## src/rtl/cpu_bus_bridge.sv

```systemverilog
// 65C816 Phi2 bus to Wishbone classic master bridge.
// Each valid CPU bus cycle becomes one Wishbone cycle; RDY stretches the CPU for slow slaves.
module cpu_bus_bridge #(
  parameter int unsigned SYNC_STAGES = 2,
  parameter int unsigned WR_DELAY    = 3,
  parameter int unsigned ACK_TIMEOUT = 15
) (
  input  logic        wb_clk_i,
  input  logic        wb_reset_n_i,
  input  logic        ext_phi2_i,
  input  logic [15:0] cpu_addr_i,
  input  logic [7:0]  cpu_data_i,
  input  logic        cpu_rwb_i,
  input  logic        cpu_vda_i,
  input  logic        cpu_vpa_i,
  output logic [7:0]  cpu_data_o,
  output logic        cpu_data_oe_o,
  output logic        cpu_rdy_o,
  output logic        timeout_o,
  output logic        wb_cyc_o,
  output logic        wb_stb_o,
  output logic        wb_we_o,
  output logic [23:0] wb_adr_o,
  output logic [7:0]  wb_dat_o,
  input  logic [7:0]  wb_dat_i,
  input  logic        wb_ack_i
);

  localparam int unsigned WR_CNT_W = 4;
  localparam int unsigned TO_CNT_W = 8;
  localparam logic [WR_CNT_W-1:0] WR_LAST = WR_CNT_W'(WR_DELAY - 1);
  localparam logic [TO_CNT_W-1:0] TO_LAST = TO_CNT_W'(ACK_TIMEOUT - 1);

  typedef enum logic [1:0] {S_IDLE, S_WDLY, S_REQ, S_HOLD} state_t;

  state_t                r_state;
  state_t                w_state_nxt;
  logic [SYNC_STAGES-1:0] r_sync;
  logic                  r_hist;
  logic                  w_sync;
  logic                  w_rise;
  logic                  w_fall;
  logic [WR_CNT_W-1:0]   r_wr_cnt;
  logic [TO_CNT_W-1:0]   r_to_cnt;
  logic                  r_stretch;
  logic                  r_cyc;
  logic                  r_we;
  logic [23:0]           r_adr;
  logic [7:0]            r_wdat;
  logic [7:0]            r_rdata;
  logic                  r_oe;
  logic                  r_rdy;
  logic                  r_timeout;
  logic                  w_start;
  logic                  w_wdat_take;
  logic                  w_ack_take;
  logic                  w_timeout;
  logic                  w_hold_exit;
  logic                  w_busy;

  // Phi2 synchroniser plus history flop for edge detection
  always_ff @(posedge wb_clk_i or negedge wb_reset_n_i) begin
    if (!wb_reset_n_i) begin
      r_sync <= '0;
      r_hist <= 1'b0;
    end else begin
      r_sync <= {r_sync[SYNC_STAGES-2:0], ext_phi2_i};
      r_hist <= w_sync;
    end
  end

  assign w_sync = r_sync[SYNC_STAGES-1];
  assign w_rise = w_sync & ~r_hist;
  assign w_fall = ~w_sync & r_hist;
  assign w_busy = (r_state == S_WDLY) || (r_state == S_REQ);

  always_ff @(posedge wb_clk_i or negedge wb_reset_n_i) begin
    if (!wb_reset_n_i) r_state <= S_IDLE;
    else               r_state <= w_state_nxt;
  end

  // A stretched read stays in HOLD through the next Phi2-high phase to drive data
  always_comb begin
    w_state_nxt = r_state;
    w_start     = 1'b0;
    w_wdat_take = 1'b0;
    w_ack_take  = 1'b0;
    w_timeout   = 1'b0;
    w_hold_exit = 1'b0;
    case (r_state)
      S_IDLE: begin
        if (w_rise && (cpu_vda_i || cpu_vpa_i)) begin
          w_start     = 1'b1;
          w_state_nxt = cpu_rwb_i ? S_REQ : S_WDLY;
        end
      end
      S_WDLY: begin
        if (r_wr_cnt == WR_LAST) begin
          w_wdat_take = 1'b1;
          w_state_nxt = S_REQ;
        end
      end
      S_REQ: begin
        if (wb_ack_i) begin
          w_ack_take  = 1'b1;
          w_state_nxt = S_HOLD;
        end else if (r_to_cnt == TO_LAST) begin
          w_timeout   = 1'b1;
          w_state_nxt = S_HOLD;
        end
      end
      S_HOLD: begin
        if (w_fall || (!w_sync && !(r_stretch && !r_we))) begin
          w_hold_exit = 1'b1;
          w_state_nxt = S_IDLE;
        end
      end
      default: w_state_nxt = S_IDLE;
    endcase
  end

  always_ff @(posedge wb_clk_i or negedge wb_reset_n_i) begin
    if (!wb_reset_n_i) begin
      r_wr_cnt  <= '0;
      r_to_cnt  <= '0;
      r_stretch <= 1'b0;
      r_cyc     <= 1'b0;
      r_we      <= 1'b0;
      r_adr     <= '0;
      r_wdat    <= '0;
      r_rdata   <= '0;
      r_oe      <= 1'b0;
      r_rdy     <= 1'b1;
      r_timeout <= 1'b0;
    end else begin
      r_timeout <= w_timeout;
      r_cyc     <= (w_state_nxt == S_REQ);
      r_wr_cnt  <= (r_state == S_WDLY) ? r_wr_cnt + WR_CNT_W'(1) : '0;
      r_to_cnt  <= (r_state == S_REQ)  ? r_to_cnt + TO_CNT_W'(1) : '0;
      if (w_start) begin
        r_adr <= {cpu_data_i, cpu_addr_i};
        r_we  <= ~cpu_rwb_i;
      end
      if (w_wdat_take) r_wdat <= cpu_data_i;
      if (w_ack_take && !r_we)     r_rdata <= wb_dat_i;
      else if (w_timeout && !r_we) r_rdata <= 8'hFF;
      if (w_ack_take || w_timeout || w_hold_exit) r_rdy <= 1'b1;
      else if (w_fall && w_busy)                  r_rdy <= 1'b0;
      if (r_state == S_IDLE)     r_stretch <= 1'b0;
      else if (w_fall && w_busy) r_stretch <= 1'b1;
      r_oe <= (w_state_nxt == S_HOLD) && !r_we && w_sync;
    end
  end

  assign cpu_data_o    = r_rdata;
  assign cpu_data_oe_o = r_oe;
  assign cpu_rdy_o     = r_rdy;
  assign timeout_o     = r_timeout;
  assign wb_cyc_o      = r_cyc;
  assign wb_stb_o      = r_cyc;
  assign wb_we_o       = r_we;
  assign wb_adr_o      = r_adr;
  assign wb_dat_o      = r_wdat;

endmodule
```

## config.mk

```make
export PLATFORM = asap7
export DESIGN_NAME = cpu_bus_bridge
export DESIGN_NICKNAME = d
export VERILOG_FILES = /design/src/rtl/cpu_bus_bridge.sv
export SDC_FILE = /design/constraint.sdc
export NUM_CORES = 1
export LEC_CHECK = 0
export ABC_AREA = 0
export BUFFER_PORTS_ARGS = -buffer_cell BUFx2_ASAP7_75t_R
export CAP_MARGIN = 20
export CORE_UTILIZATION = 48
export CORNER = BC
export CTS_CLUSTER_DIAMETER = 8
export DETAILED_ROUTE_END_ITERATION = 8
export PLACE_DENSITY_LB_ADDON = 0.15
export SETUP_SLACK_MARGIN = 30.0
export SLEW_MARGIN = 20
export SYNTH_ARGS = -nofsm -noshare
export SYNTH_HDL_FRONTEND = slang
export SYNTH_SLANG_ARGS = --single-unit
```

## constraint.sdc

```tcl
# times in ps, capacitances in fF
create_clock -name wb_clk_i -period 170 [get_ports wb_clk_i]
set_clock_uncertainty 5 [all_clocks]
set_input_delay 42.5 -clock wb_clk_i [delete_from_list [all_inputs] [get_ports wb_clk_i]]
set_output_delay 42.5 -clock wb_clk_i [all_outputs]
set_load 0.5 [all_outputs]
```

==> results of run 1 <==
-- logic make-up (layout without fill, tap and decap cells) --
kind of cell              after synthesis  count (layout)  share of synthesized area [%]
buffers and inverters                  65             237                           8.22
AOI/OAI and AO/OA                      54              54                           14.0
and+or+nand+nor                        78              78                           18.3
DFF                                    63              63                           57.8
other                                   1              63                          0.106
xor gates and xnor gates                4               4                           1.55
-- metal layers --
layer	global-route usage, %	vias up	routed length (um)
M5	3.18	0	50
M1	-	1243	-
M3	16.6	206	411
M7	0	-	0
M4	4.13	55	101
M2	18.4	1713	309
M6	0	0	0
-- critical path: stages (launching register included) --
cell and delay [ps]:
DFFASRHQNx1 45, BUFx6f 17, AND5x2 39, AO221x1 27, AND4x1 22
-- what timing repair did --
| action | CTS | global route |
|---|---|---|
| cloned | 1 | 0 |
| setup buffers | 24 | 15 |
| pin swaps | 33 | 19 |
| endpoints found under the setup margin | 100 | 102 |
| resized for setup | 72 | 2 |
| endpoints found under the hold margin | 7 | 8 |
| hold buffers | 5 | 8 |
-- worst max path at each step --
stage	start	end	slack (ps)
after detailed placement	cpu_vda_i	wb_adr_o[1]	-4
after global routing	r_state[1]	wb_cyc_o	-5
after CTS	r_to_cnt[2]	r_to_cnt[7]	-2
after floorplan	r_to_cnt[1]	r_to_cnt[7]	-7
final	r_state[1]	wb_cyc_o	-2
after global placement	cpu_vda_i	wb_adr_o[1]	-3
-- where the power goes --
part | switching [mW] | internal (mW) | total (mW)
Clock | 0.212 | 0.176 | 0.388
Combinational | 0.483 | 0.774 | 1.26
Sequential | 0.0872 | 0.814 | 0.902
Total | 0.782 | 1.76 | 2.55
-- final cells by class --
| class | count | area, um2 |
|---|---|---|
| tap | 68 | 1.98 |
| fill | 461 | 21.9 |
| clock inverter | 4 | 0.321 |
| clock buffer | 12 | 1.24 |
| timing repair buffer | 165 | 14.5 |
| tie | 63 | 2.76 |
| multi-input combinational | 136 | 15.6 |
| inverter | 56 | 2.55 |
| sequential | 63 | 23.9 |
-- sequential cells by signal, indices dropped and copies added, names as in the netlist, 2 cells and up --
signal / count
r_state: 2
r_to_cnt: 8
wb_adr_o: 24
cpu_data_o: 8
r_wr_cnt: 4
r_sync: 2
wb_dat_o: 8
-- layout by cell type, fill, tap and decap left out, types with 14 or more instances in the layout --
master       netlist  routed
BUFx3              4      99
AND2x4             1      25
TIEHIx1            1      63
AND3x1            18      18
INVx1             54      52
BUFx6f             2      14
BUFx2              2      60
AO21x1            30      30
DFFASRHQNx1       63      63
==> run_results.csv, run 1 <==
group,metric,value,unit
global_route,grt_max_degree,25,
placement,placed_area,55.1,um2
sta,fin_crit_sh,101,%
drt,via_per_inst,5.67,
critical_path,cp.arrival,200,ps
synth,ys_ff_latch,63,
sta,worst_pin_slew,47.2,ps
power_and_ir_drop,p_total,2.55,mW
run,maxCapViolCount,0,
critical_path,reg2reg_slack,-2,ps
sta,hold_viol,0,
critical_path,worstPathRequired,198,ps
synth,synthDistinctLibCells,30,
sta,whs,4.98,ps
floorplan,die_w,11.3,um
global_route,grt_usage,8.55,%
hold_path,hold_end,"wb_dat_o[6]",
sta,setup_ws,-1.99,ps
synth,seq_area_frac_synth,57.8,%
synth,synth-main-ff-cell,"DFFASRHQNx1",
synth,yosysMostFrequentCell,"DFFASRHQNx1",
synth,netlist_area,41.3,um2
placement,place_ws,-3.66,ps
placement,dp_cells,498,
synth,synthTopCellsByArea,"DFFASRHQNx1 58%, AO21x1 6.4%, INVx1 5.7%",
critical_path,critPathCaptureType,"flip-flop",
clocking,path_clk_slew,25,ps
drt,drc,0,
clocking,htree_levels,3,
placement,dp_hpwl,635,um
synth,syn_inst,265,
clocking,cts_root_buffer,"BUFx2",
floorplan,num_rows,34,
clocking,clockBufferDepth,2,
drt,dr.pass1.iters,3,
outcome,outcome,"complete, but fails checks",
sta,drv_slew,0,
critical_path,start_kind,"flip-flop",
sta,tns,-3.43,ps
sta,relSlewSlack,85.3,%
drt,wl_per_cell,1.54,um
power_and_ir_drop,p_leak,34.5,nW
hold_path,min_from,"cpu_data_i[6]",
finish,drive_gt1_share,49.1,%
floorplan,start_util,48.7,%
finish,nets,533,
global_route,grt_overflow,0,
hold_path,min_path_cells,2,
clocking,clk_latency,45,ps
synth,yosys-top-cells-count,"63 x DFFASRHQNx1, 54 x INVx1, 30 x AO21x1",
finish,antenna_cells,0,
finish,utilization,74.1,%
global_route,grt_pass1_vias,3052,
placement,io_buffers,84,
finish,stdcell_count,567,
clocking,cts_sinks,63,
power_and_ir_drop,ir_drop,10300,uV
critical_path,r2r_cells,4,
critical_path,path_class,"reg -> reg",
floorplan,ioPinCount,85,
drt,vias,3217,
finish,syn_to_final_growth,52.2,%
sta,setup_violations,4,
critical_path,path_max_fanout,7,
synth,async_flop_share,100,%
floorplan,coreArea,84.8,um2
drt,drt_wl_total,873,um
synth,synth_top_area_share,57.8,%
drt,antenna_left,0,
power_and_ir_drop,power_density,40500,nW/um2
synth,syn_avg_cell_area,0.156,um2
hold_path,hold_class,"in -> reg",
critical_path,r2r-end,"wb_cyc_o",
sta,max_freq,5810,MHz
critical_path,worstReg2RegStart,"r_state[1]",
sta,timing.final.crit_period,172,ps
global_route,grt_pass1_wl,1.37,mm
clocking,cts_buffers,9,
drt,drtIter0Drc,25,
finish,stdcell_area,62.9,um2
floorplan,fp.dieArea,127,um2
synth,synth-warning-count,1,
placement,place.gp.congestion,0.550,
floorplan,die_h,11.3,um
synth,yosysTopAreaCell,"DFFASRHQNx1",
outcome,violations,"setup timing",
clocking,tritoncts,"done",
sta,rsz0062_at_grt,"true",
Note: power is estimated with default switching activity, not from simulation.
==> run 2: changes to the inputs <==
==> constraint.sdc (replaced) <==
# times in ps, capacitances in fF
create_clock -name wb_clk_i -period 170 [get_ports wb_clk_i]
set_clock_uncertainty 5 [all_clocks]
set_input_delay 17 -clock wb_clk_i [delete_from_list [all_inputs] [get_ports wb_clk_i]]
set_output_delay 17 -clock wb_clk_i [all_outputs]
set_load 0.5 [all_outputs]
==> run_results.csv, run 2 (synthesis results as in run 1) <==
group,metric,value,unit
outcome,outcome,"completed",
floorplan,die_h,11.3,um
finish,drive_gt1_share,54.3,%
run,maxCapViolCount,0,
sta,tns,0,ps
power_and_ir_drop,p_leak,36.5,nW
placement,place_ws,1.37,ps
critical_path,max_stage_delay,53,ps
finish,stdcell_count,624,
critical_path,crit_buf_inv,0,
floorplan,start_util,48.7,%
sta,hold_viol,0,
global_route,grt_max_degree,35,
clocking,tritoncts,"done",
sta,fin_crit_sh,99.1,%
clocking,cts_buffers,9,
drt,via_per_inst,5.69,
finish,largest_register_ff_count,24,
finish,mostFrequentLayoutCell,"BUFx2",
sta,relSlewSlack,81.6,%
clocking,cts_sinks,63,
floorplan,num_rows,34,
drt,dr.pass1.iters,4,
placement,placed_area,54.6,um2
floorplan,coreArea,84.8,um2
drt,drt_wl_total,992,um
sta,worst_pin_slew,58.7,ps
power_and_ir_drop,p_total,2.55,mW
critical_path,crit_path_top_delay_cell,"DFFASRHQNx1",
drt,dr_wl_m4,98,um
placement,place.gp.congestion,0.530,
drt,vias,3551,
sta,setup_ws,1.52,ps
placement,dp_hpwl,629,um
sta,whs,2.38,ps
clocking,path_clk_slew,23,ps
critical_path,worstPathRequired,195,ps
critical_path,critPathCaptureType,"flip-flop",
power_and_ir_drop,ir_drop,11100,uV
sta,drv_slew,0,
placement,io_buffers,84,
hold_path,hold_class,"in -> async",
drt,antenna_left,0,
finish,nets,591,
sta,max_freq,5940,MHz
finish,syn_to_final_growth,62.0,%
global_route,grt_pass1_vias,3354,
floorplan,die_w,11.3,um
finish,stdcell_area,66.9,um2
global_route,grt_pass1_wl,1.52,mm
critical_path,path_class,"reg -> reg",
clocking,htree_levels,3,
sta,rsz0062_at_grt,"true",
power_and_ir_drop,power_density,38200,nW/um2
finish,antenna_cells,0,
sta,timing.final.crit_period,168,ps
critical_path,path_max_fanout,8,
clocking,cts_root_buffer,"BUFx2",
drt,wl_m3,514,um
drt,drtIter0Drc,110,
floorplan,ioPinCount,85,
drt,drc,0,
critical_path,cp_top_family,"flip-flops",
placement,dp_cells,494,
drt,wl_per_cell,1.59,um
finish,utilization,78.9,%
critical_path,start_kind,"flip-flop",
global_route,grt_overflow,0,
critical_path,crit_path_cell_trace,"NOR2x1, AND5x2, OA211x2, OA22x2",
drt,wl_m2,332,um
critical_path,cp.arrival,194,ps
sta,setup_violations,0,
finish,layout_common_cells,"173 x BUFx2, 63 x DFFASRHQNx1, 63 x TIEHIx1, 51 x INVx1, 39 x BUFx3",
floorplan,fp.dieArea,127,um2
clocking,clockBufferDepth,2,
clocking,clk_latency,45,ps
global_route,grt_usage,9.54,%
==> run 2: worst reg2reg max path, stage delays in order, from the launching register on <==
cell and delay (ps):
DFFASRHQNx1 53, NOR2x1 15, AND5x2 33, OA211x2 29
OA22x2 20
==> run 2: worst paths after layout <==
path / end / depth (start not counted) / start / slack, ps
worst max-delay path: cpu_data_o[7] / 4 / r_to_cnt[1] / 2
worst min-delay path: wb_adr_o[2] / 4 / wb_reset_n_i / 2
worst max register to register: cpu_data_o[7] / 4 / r_to_cnt[1] / 2
worst min register to register: r_sync[1] / 1 / r_sync[0] / 24
max in group asynchronous: cpu_rdy_o / 4 / wb_reset_n_i / 124
min in group wb_clk_i: cpu_data_o[0] / 4 / wb_dat_i[0] / 3
==> run 2: area by class of cell <==
class                      count  area (um2)
fill                         412        17.9
timing repair buffer         223        18.4
clock buffer                  14        1.66
sequential                    63        23.9
inverter                      56        2.61
tap                           68        1.98
multi-input combinational    136        15.6
clock inverter                 1      0.0729
tie                           63        2.76
==> run 2: layer usage <==
metal	vias up	share of wire, %	GRT usage (%)
M5	0	4.7	3.69
M1	1358	-	-
M4	61	9.9	3.23
M3	229	52	19.9
M7	-	0	0
M6	0	0	0
M2	1903	33	20.0
==> run 2: power breakdown <==
group / internal, mW / switching, mW / total (mW)
logic: 0.717 / 0.506 / 1.22
clock network: 0.238 / 0.197 / 0.436
registers: 0.815 / 0.0808 / 0.896
total: 1.77 / 0.784 / 2.55
==> run 2: repair_timing <==
item | CTS | global route
endpoints found under the hold margin | 59 | 13
pin swaps | 31 | 10
hold buffers | 70 | 13
setup buffers | 18 | 12
gates cloned | 1 | 1
resized for setup | 26 | 19
endpoints found under the setup margin | 57 | 63
==> run 3: changes to the inputs <==
--- a/config.mk
+++ b/config.mk
@@ -13,6 +13,7 @@
 export CTS_CLUSTER_DIAMETER = 8
 export DETAILED_ROUTE_END_ITERATION = 8
 export PLACE_DENSITY_LB_ADDON = 0.15
+export RECOVER_POWER = 50
 export SETUP_SLACK_MARGIN = 30.0
 export SLEW_MARGIN = 20
 export SYNTH_ARGS = -nofsm -noshare
==> run_results.csv, run 3 (synthesis results as in run 1) <==
group,metric,value,unit
critical_path,r2r-end,"cpu_data_o[7]",
sta,relSlewSlack,64.9,%
placement,place_ws,1.37,ps
clocking,cts_sinks,63,
critical_path,cp.arrival,194,ps
clocking,htree_levels,3,
critical_path,crit_start,"r_to_cnt[6]",
drt,drc,0,
global_route,grt_pass1_vias,3354,
global_route,grt_usage,9.54,%
global_route,grt_overflow,0,
floorplan,num_rows,34,
clocking,path_clk_slew,25,ps
floorplan,die_h,11.3,um
sta,max_freq,5920,MHz
critical_path,start_kind,"flip-flop",
sta,drv_slew,0,
clocking,cts_root_buffer,"BUFx2",
power_and_ir_drop,power_density,38200,nW/um2
placement,place.gp.congestion,0.530,
sta,fin_crit_sh,99.4,%
sta,hold_viol,0,
placement,io_buffers,84,
critical_path,cp_top_family,"simple AND/OR/NAND/NOR gates",
finish,antenna_cells,0,
placement,dp_hpwl,629,um
clocking,clk_latency,46,ps
global_route,grt_pass1_wl,1.52,mm
finish,stdcell_count,624,
finish,drive_gt1_share,54.3,%
drt,dr.pass1.iters,3,
outcome,outcome,"completed",
finish,mostFrequentLayoutCell,"BUFx2",
hold_path,hold_class,"in -> reg",
power_and_ir_drop,p_total,2.55,mW
critical_path,crit_buf_inv,0,
power_and_ir_drop,ir_drop,11100,uV
critical_path,worstPathRequired,195,ps
finish,syn_to_final_growth,61.8,%
drt,antenna_left,0,
power_and_ir_drop,p_leak,36.4,nW
finish,fill_cells,413,
floorplan,ioPinCount,85,
hold_path,min_from,"cpu_data_i[7]",
placement,placed_area,54.6,um2
sta,worst_pin_slew,112,ps
sta,whs,2.87,ps
critical_path,crit_path_top_delay_cell,"DFFASRHQNx1",
critical_path,path_class,"reg -> reg",
floorplan,start_util,48.7,%
drt,drtIter0Drc,94,
critical_path,r2r_cells,4,
critical_path,worstReg2RegStart,"r_to_cnt[6]",
floorplan,fp.dieArea,127,um2
critical_path,crit_path_cell_trace,"AND3x1, AND5x2, OA211x2, OA22x2",
sta,rsz0062_at_grt,"true",
critical_path,max_stage_delay,48,ps
drt,drt_wl_total,996,um
sta,timing.final.crit_period,169,ps
finish,stdcell_area,66.8,um2
placement,dp_cells,494,
critical_path,path_max_fanout,8,
critical_path,cp_num_cells,4,
finish,layout_common_cells,"175 x BUFx2, 63 x DFFASRHQNx1, 63 x TIEHIx1, 51 x INVx1, 38 x BUFx3",
clocking,clockBufferDepth,2,
clocking,tritoncts,"done",
drt,via_per_inst,5.69,
critical_path,endpoint,"cpu_data_o[7]",
finish,largest_register_ff_count,24,
global_route,grt_max_degree,35,
sta,setup_ws,0.948,ps
drt,wl_per_cell,1.60,um
drt,vias,3552,
floorplan,coreArea,84.8,um2
sta,setup_violations,0,
floorplan,die_w,11.3,um
clocking,cts_buffers,9,
critical_path,critPathCaptureType,"flip-flop",
finish,nets,591,
run,maxCapViolCount,0,
critical_path,reg2reg_slack,0.9,ps
-- run 3: cell count changes in the layout (fill, tap and decap cells not counted) --
| cell | previous run | this run |
|---|---|---|
| BUFx3 | 39 | 38 |
| BUFx2 | 173 | 175 |
| BUFx6f | 21 | 20 |
-- run 3: per-stage QoR --
stage	TNS [ps]	util, %
after floorplan	-6.89	-
after detailed placement	0	64.5
final	0	78.8
after CTS	0	75.5
after global placement	0	64.5
after global routing	-1.45	78.8
-- run 3: final cells by class --
| type | instances | area [um2] | share of cell area (%) |
|---|---|---|---|
| sequential | 63 | 23.9 | 35.7 |
| timing repair buffer | 223 | 18.3 | 27.3 |
| multi-input combinational | 136 | 15.6 | 23.3 |
| tie | 63 | 2.76 | 4.12 |
| inverter | 56 | 2.61 | 3.91 |
| tap | 68 | 1.98 | 2.97 |
| clock buffer | 14 | 1.66 | 2.49 |
| clock inverter | 1 | 0.0729 | 0.109 |
-- run 3: worst min path at each step --
stage | end | slack, ps | depth (start not counted)
final | wb_adr_o[23] | 3 | 4
after global routing | cpu_data_o[0] | 0.3 | 4
after CTS | wb_adr_o[16] | 0.1 | 4
after detailed placement | r_sync[0] | 13 | 1
after global placement | r_sync[0] | 13 | 1
after floorplan | cpu_rdy_o | -14 | 0
-- run 3: routing by layer --
metal / vias to the layer above / wire, um / GRT usage [%] / part of all wire (%)
M1: 1358 / - / - / -
M2: 1892 / 333 / 20.0 / 33
M3: 236 / 515 / 19.9 / 52
M4: 66 / 100 / 3.23 / 10
M5: 0 / 47 / 3.69 / 4.7
M6: 0 / 0 / 0 / 0
M7: - / 0 / 0 / 0
-- run 3: tightest hold or removal path, cell delays in order --
cell and delay (ps):
BUFx2 10, BUFx2 14, AND2x4 13, AO21x1 12
-- run 3: where the power goes --
group | switching (mW) | total [mW] | internal [mW]
Sequential | 0.0807 | 0.896 | 0.815
Combinational | 0.506 | 1.22 | 0.717
Clock | 0.198 | 0.436 | 0.238
-- run 3: timing repair --
action | 4_1_cts | 5_1_grt
pin swaps | 31 | 10
gates resized for setup | 26 | 19
cloned | 1 | 1
setup buffers | 18 | 12
endpoints found under the hold margin | 59 | 13
hold buffers | 70 | 13
endpoints found under the setup margin | 57 | 63
